## src/rtl/dmem_arbiter_if.sv

```systemverilog
// Two requester ports plus the memory-side bus of the data-memory arbiter.
// The arbiter side uses the slave modport; requesters and the memory model use master.
interface dmem_arbiter_if #(
  parameter int ADDR_W = 8,
  parameter int DATA_W = 8
);
  logic              req0;
  logic              we0;
  logic [ADDR_W-1:0] addr0;
  logic [DATA_W-1:0] wdata0;
  logic              ack0;
  logic [DATA_W-1:0] rdata0;

  logic              req1;
  logic              we1;
  logic [ADDR_W-1:0] addr1;
  logic [DATA_W-1:0] wdata1;
  logic              ack1;
  logic [DATA_W-1:0] rdata1;

  logic              mem_write;
  logic [ADDR_W-1:0] mem_addr;
  logic [DATA_W-1:0] mem_data_in;
  logic [DATA_W-1:0] mem_data_out;
  logic              busy;

  modport slave (
    input  req0, we0, addr0, wdata0,
    input  req1, we1, addr1, wdata1,
    input  mem_data_out,
    output ack0, rdata0, ack1, rdata1,
    output mem_write, mem_addr, mem_data_in, busy
  );

  modport master (
    output req0, we0, addr0, wdata0,
    output req1, we1, addr1, wdata1,
    output mem_data_out,
    input  ack0, rdata0, ack1, rdata1,
    input  mem_write, mem_addr, mem_data_in, busy
  );
endinterface

```

## src/rtl/dmem_arbiter.sv

```systemverilog
// Fixed-priority (port 0) arbiter for a single-port memory with port-1 anti-starvation.
// Grant edge -> ACCESS next cycle -> ack the cycle after; no backpressure, requesters hold req until ack.
module dmem_arbiter #(
  parameter int ADDR_W       = 8,
  parameter int DATA_W       = 8,
  parameter int STARVE_LIMIT = 3
) (
  input  logic           clock,
  input  logic           reset,
  dmem_arbiter_if.slave  bus
);

  localparam logic [3:0] LIMIT = 4'(STARVE_LIMIT);

  typedef enum logic [1:0] {
    S_IDLE   = 2'd0,
    S_ACCESS = 2'd1,
    S_RESP   = 2'd2
  } state_t;

  state_t            r_state;
  state_t            w_state_nxt;
  logic              r_gnt;
  logic              r_we;
  logic [ADDR_W-1:0] r_addr;
  logic [DATA_W-1:0] r_wdata;
  logic [DATA_W-1:0] r_rdata0;
  logic [DATA_W-1:0] r_rdata1;
  logic [3:0]        r_starve;

  logic              w_grant;
  logic              w_gnt_id;
  logic [3:0]        w_starve_nxt;

  always_comb begin
    w_state_nxt  = r_state;
    w_grant      = 1'b0;
    w_gnt_id     = 1'b0;
    w_starve_nxt = r_starve;
    case (r_state)
      S_IDLE: begin
        if (bus.req0 && bus.req1) begin
          w_grant = 1'b1;
          // Port 1 has lost enough contested rounds; it wins this one.
          if (r_starve == LIMIT) begin
            w_gnt_id     = 1'b1;
            w_starve_nxt = 4'd0;
          end else begin
            w_gnt_id     = 1'b0;
            w_starve_nxt = r_starve + 4'd1;
          end
        end else if (bus.req0) begin
          w_grant  = 1'b1;
          w_gnt_id = 1'b0;
        end else if (bus.req1) begin
          w_grant      = 1'b1;
          w_gnt_id     = 1'b1;
          w_starve_nxt = 4'd0;
        end
        if (w_grant) begin
          w_state_nxt = S_ACCESS;
        end
      end
      S_ACCESS: w_state_nxt = S_RESP;
      S_RESP:   w_state_nxt = S_IDLE;
      default:  w_state_nxt = S_IDLE;
    endcase
  end

  always_ff @(posedge clock or negedge reset) begin
    if (!reset) begin
      r_state  <= S_IDLE;
      r_starve <= 4'd0;
      r_gnt    <= 1'b0;
      r_we     <= 1'b0;
      r_addr   <= '0;
      r_wdata  <= '0;
      r_rdata0 <= '0;
      r_rdata1 <= '0;
    end else begin
      r_state  <= w_state_nxt;
      r_starve <= w_starve_nxt;
      if (w_grant) begin
        r_gnt   <= w_gnt_id;
        r_we    <= w_gnt_id ? bus.we1    : bus.we0;
        r_addr  <= w_gnt_id ? bus.addr1  : bus.addr0;
        r_wdata <= w_gnt_id ? bus.wdata1 : bus.wdata0;
      end
      if (r_state == S_ACCESS && !r_we) begin
        if (r_gnt) begin
          r_rdata1 <= bus.mem_data_out;
        end else begin
          r_rdata0 <= bus.mem_data_out;
        end
      end
    end
  end

  // Gating with reset lets a reset during ACCESS kill the write before the edge.
  assign bus.mem_write   = (r_state == S_ACCESS) && r_we && reset;
  assign bus.mem_addr    = r_addr;
  assign bus.mem_data_in = r_wdata;
  assign bus.ack0        = (r_state == S_RESP) && !r_gnt;
  assign bus.ack1        = (r_state == S_RESP) && r_gnt;
  assign bus.rdata0      = r_rdata0;
  assign bus.rdata1      = r_rdata1;
  assign bus.busy        = (r_state != S_IDLE);

endmodule
```

## src/flat_wrapper.sv

```systemverilog
// flat-port wrapper written by rule: the top's interface ports become plain ports
module dmem_arbiter_flat 
#(
  parameter int ADDR_W       = 8,
  parameter int DATA_W       = 8,
  parameter int STARVE_LIMIT = 3
)
  (clock, reset, bus_req0, bus_we0, bus_addr0, bus_wdata0, bus_req1, bus_we1, bus_addr1, bus_wdata1, bus_mem_data_out, bus_ack0, bus_rdata0, bus_ack1, bus_rdata1, bus_mem_write, bus_mem_addr, bus_mem_data_in, bus_busy);
  dmem_arbiter_if #(.ADDR_W(ADDR_W), .DATA_W(DATA_W)) bus_i ();
  input  logic clock;
  input  logic reset;
  input wire logic [$bits(bus_i.req0)-1:0] bus_req0;
  input wire logic [$bits(bus_i.we0)-1:0] bus_we0;
  input wire logic [$bits(bus_i.addr0)-1:0] bus_addr0;
  input wire logic [$bits(bus_i.wdata0)-1:0] bus_wdata0;
  input wire logic [$bits(bus_i.req1)-1:0] bus_req1;
  input wire logic [$bits(bus_i.we1)-1:0] bus_we1;
  input wire logic [$bits(bus_i.addr1)-1:0] bus_addr1;
  input wire logic [$bits(bus_i.wdata1)-1:0] bus_wdata1;
  input wire logic [$bits(bus_i.mem_data_out)-1:0] bus_mem_data_out;
  output wire logic [$bits(bus_i.ack0)-1:0] bus_ack0;
  output wire logic [$bits(bus_i.rdata0)-1:0] bus_rdata0;
  output wire logic [$bits(bus_i.ack1)-1:0] bus_ack1;
  output wire logic [$bits(bus_i.rdata1)-1:0] bus_rdata1;
  output wire logic [$bits(bus_i.mem_write)-1:0] bus_mem_write;
  output wire logic [$bits(bus_i.mem_addr)-1:0] bus_mem_addr;
  output wire logic [$bits(bus_i.mem_data_in)-1:0] bus_mem_data_in;
  output wire logic [$bits(bus_i.busy)-1:0] bus_busy;
  assign bus_i.req0 = bus_req0;
  assign bus_i.we0 = bus_we0;
  assign bus_i.addr0 = bus_addr0;
  assign bus_i.wdata0 = bus_wdata0;
  assign bus_i.req1 = bus_req1;
  assign bus_i.we1 = bus_we1;
  assign bus_i.addr1 = bus_addr1;
  assign bus_i.wdata1 = bus_wdata1;
  assign bus_i.mem_data_out = bus_mem_data_out;
  assign bus_ack0 = bus_i.ack0;
  assign bus_rdata0 = bus_i.rdata0;
  assign bus_ack1 = bus_i.ack1;
  assign bus_rdata1 = bus_i.rdata1;
  assign bus_mem_write = bus_i.mem_write;
  assign bus_mem_addr = bus_i.mem_addr;
  assign bus_mem_data_in = bus_i.mem_data_in;
  assign bus_busy = bus_i.busy;
  dmem_arbiter #(.ADDR_W(ADDR_W), .DATA_W(DATA_W), .STARVE_LIMIT(STARVE_LIMIT)) u_core (.clock(clock), .reset(reset), .bus(bus_i));
endmodule
```

## config.mk

```make
export PLATFORM = ihp-sg13g2
export DESIGN_NAME = dmem_arbiter_flat
export DESIGN_NICKNAME = d
export VERILOG_FILES = /design/src/rtl/dmem_arbiter_if.sv /design/src/rtl/dmem_arbiter.sv /design/src/flat_wrapper.sv
export SDC_FILE = /design/constraint.sdc
export NUM_CORES = 1
export LEC_CHECK = 0
export ABC_CLOCK_PERIOD_IN_PS = 1600
export BUFFER_PORTS_ARGS = -buffer_cell sg13g2_buf_2
export CORE_ASPECT_RATIO = 1.4
export CORE_MARGIN = 35
export CORE_UTILIZATION = 30
export CTS_BUF_LIST = sg13g2_buf_4 sg13g2_buf_8
export DETAILED_ROUTE_END_ITERATION = 8
export MAX_ROUTING_LAYER = Metal4
export PLACE_DENSITY = 0.51
export SKIP_LAST_GASP = 1
export SLEW_MARGIN = 20
export SYNTH_ARGS = -nofsm -noshare
export SYNTH_HDL_FRONTEND = slang
export SYNTH_SLANG_ARGS = --single-unit
export TNS_END_PERCENT = 100
```

## constraint.sdc

```tcl
create_clock -name clock -period 1.6 [get_ports clock]
set_input_delay 0.08 -clock clock [delete_from_list [all_inputs] [get_ports clock]]
set_output_delay 0.08 -clock clock [all_outputs]
set_load 0.02 [all_outputs]
```

==> impl_metrics.csv <==
group,metric,value,unit
outcome,status,"finished, final reports clean",
critical_path,rr_startpoint,"u_core.r_state[0]$_DFFE_PN0P_",
critical_path,path_class,"reg -> reg",
worst_hold_path,min_path_type,"in -> reg",
place,io_buffer_count,81,
critical_path,crit_arrival,1.17,ns
floorplan,die_h,193,µm
drt,maxUsedRoutingLayer,"Metal4",
place,hpwlAfterDp,7240,µm
sta,setup_tns,0,ns
critical_path,required,1.68,ns
sta,finalMaxSlewViolations,0,
layout,layout-drive-gt1-share,0.358,
layout,n_antenna_cell,0,
clock_network,root_buffer,"buf_4",
critical_path,end_kind,"flip-flop",
flow_run,drv_cap,0,
logic_synthesis,syn_nets,215,
drt,route.metal3.wl,3800,µm
critical_path,r2r_end,"u_core.bus.mem_addr[6]$_DFFE_PN0P_",
critical_path,crit_path_start,"u_core.r_state[0]$_DFFE_PN0P_",
drt,first_pass_iters,4,
clock_network,clock_latency,0.22,ns
floorplan,rows,31,
layout,fillers,645,
floorplan,die-area,30600,µm²
pwr,p_leak,403,nW
place,routabilityCongestion,0.701,
drt,drt_iter0_drc,84,
drt,drtAntennaViolNets,0,
sta,fin_crit,1.08,ns
critical_path,crit_path_top_delay_cell,"nor2b_1",
critical_path,crit_family,"simple AND/OR/NAND/NOR gates",
critical_path,crit_end,"u_core.bus.mem_addr[6]$_DFFE_PN0P_",
sta,tightest_slew,0.254,ns
logic_synthesis,synthesis.instances,169,
logic_synthesis,netlist_area,3270,µm²
drt,wl_metal4,39,µm
grt,grt_antenna_before_repair,0,
clock_network,clkTransAtPathRegs,0.04,ns
clock_network,cts_hold_buffers,0,
logic_synthesis,synth_top_flop_cell,"dfrbpq_1",
grt,grt_pass1_wl,11900,µm
clock_network,cts_max_level,3,
layout,multi_input_area,1020,µm²
grt,grt_max_degree,9,
floorplan,taps,0,
sta,rsz0062_at_grt,"no",
drt,detail_route.wl_per_cell,31.4,µm
clock_network,cts_buffers,9,
critical_path,crit_path_cell_trace,"nor2_2 > nor2b_1 > buf_1 > nor2_1 > a221oi_1",
logic_synthesis,synth-seq-cells,40,
sta,fmax,0.922,GHz
sta,fanout_violations,0,
critical_path,crit_fanout,8,
clock_network,cts_setup_buffers,0,
sta,skew,0.00544,ns
layout,synthToLayoutAreaGrowth,28.0,%
layout,nets,319,
pwr,ir_worst_vdd,9660,µV
sta,max-slew-margin-rel,0.899,
critical_path,path_buf_inv,1,
grt,track_usage,0.0536,
logic_synthesis,synth_seq_area_share,0.600,
clock_network,cts.sinks,40,
floorplan,num_io_pins,82,
sta,finalHoldViolations,0,
drt,wl_metal2,4660,µm
clock_network,cts_tree,"done",
grt,grt-ovfl-total,0,
drt,vias,1425,
grt,grt_pass1_vias,1545,
critical_path,r2r_slack,0.52,ns
layout,final_cell_area,4180,µm²
critical_path,ff2ff_path_depth,5,
sta,fin_crit_sh,0.678,
floorplan,initial_core_util,0.317,
place,place_area,4050,µm²
floorplan,core,10300,µm²
drt,via_per_inst,5.26,
floorplan,die_x,158,µm
logic_synthesis,syn_area_per_cell,19.3,µm²
critical_path,start_kind,"flip-flop",
logic_synthesis,yosysWarnings,1,
clock_network,post_cts_resized,0,
logic_synthesis,synthDistinctLibCells,26,
pwr,p_per_area,904,nW/µm²
critical_path,crit_cells,5,
clock_network,clock_path_buffers,2,
layout,seq_area,1960,µm²
sta,setup_violations,0,
drt,remaining_drc_errors,0,
critical_path,slowest_delay,0.25,ns
drt,wirelength,8500,µm
-- worst min-delay path by stage --
stage / from / cells after the start / slack, ns / to
6_report: bus_wdata0[3] / 3 / 0.03 / u_core.bus.mem_data_in[3]$_DFFE_PN0P_
5_1_grt: bus_wdata0[4] / 3 / 0.004 / u_core.bus.mem_data_in[4]$_DFFE_PN0P_
4_1_cts: bus_wdata1[5] / 3 / 0.01 / u_core.bus.mem_data_in[5]$_DFFE_PN0P_
3_5_place_dp: bus_wdata1[5] / 3 / 0.26 / u_core.bus.mem_data_in[5]$_DFFE_PN0P_
3_3_place_gp: bus_wdata1[4] / 3 / 0.26 / u_core.bus.mem_data_in[4]$_DFFE_PN0P_
2_1_floorplan: reset / 0 / 0.18 / u_core.bus.mem_addr[0]$_DFFE_PN0P_
-- layer usage --
layer,global-route usage,vias up
Metal3,0.0634,12
Metal2,0.0950,614
Metal4,0,0
Metal5,-,-
Metal1,-,799
-- cells in the final DEF (no fill, tap or decap), types with 2 or more instances in the layout --
cell	count
o21ai_1	5
nor2b_1	2
nor3_1	2
dfrbpq_1	40
a21oi_2	2
nand2_2	2
buf_1	18
buf_2	81
buf_4	9
inv_1	37
a221oi_1	17
nand2_1	4
and3_1	2
nor2_1	20
mux2_1	16
and2_1	3
nand3_1	2
-- where the power goes --
| part | internal [mW] | total, mW | switching [mW] |
|---|---|---|---|
| registers | 1.98 | 2.15 | 0.175 |
| logic | 0.526 | 1.21 | 0.682 |
| clock network | 0.206 | 0.420 | 0.214 |
-- sequential cells by signal, indices dropped and copies added, names as in the netlist --
signal,flops
u_core.bus.mem_data_in,8
u_core.r_starve,4
u_core.bus.mem_addr,8
u_core.r_gnt,1
u_core.r_we,1
u_core.bus.rdata0,8
u_core.r_state,2
u_core.bus.rdata1,8
-- logic make-up (layout without fill, tap and decap cells) --
group,after synthesis,in the layout,share of synthesized area
mux,16,16,0.0888
simple gates,43,43,0.117
buf+inv,44,146,0.0894
compound gates,26,26,0.105
flops,40,40,0.600
-- per-stage QoR --
step	instances	power [mW]	hold slack [ns]	setup WS, ns	util
floorplan	169	2.86	0.177	0.647	-
global placement	262	3.42	0.257	0.560	0.394
detailed placement	262	3.42	0.258	0.479	0.394
CTS	271	3.85	0.0147	0.486	0.406
global route	271	4.01	0.00438	0.370	0.406
finish	271	3.78	0.0266	0.515	0.406
-- cell type report --
| cell class | count | share of cell area |
|---|---|---|
| Multi-Input combinational cell | 85 | 0.243 |
| Timing Repair Buffer | 99 | 0.207 |
| Sequential cell | 40 | 0.468 |
| Inverter | 38 | 0.0507 |
| Clock buffer | 9 | 0.0312 |
-- cell usage after synthesis (all sizes together) (2+ instances only) --
library cell	count	area (µm²)
nor2	21	156
nor4	2	32.7
dfrbpq	40	1960
nand2	6	50.8
o21ai	5	45.4
buf	6	79.8
and3	2	25.4
nand3	2	18.1
nor2b	2	18.1
nor3	2	18.1
mux2	16	290
a221oi	17	247
a21oi	2	29.0
and2	3	27.2
inv	38	212
-- worst register-to-register path, stage by stage (launching register included) --
cell and delay, ns:
dfrbpq_1 0.22, nor2_2 0.12, nor2b_1 0.25, buf_1 0.21, nor2_1 0.06, a221oi_1 0.08
(Power assumes the default switching activity.)
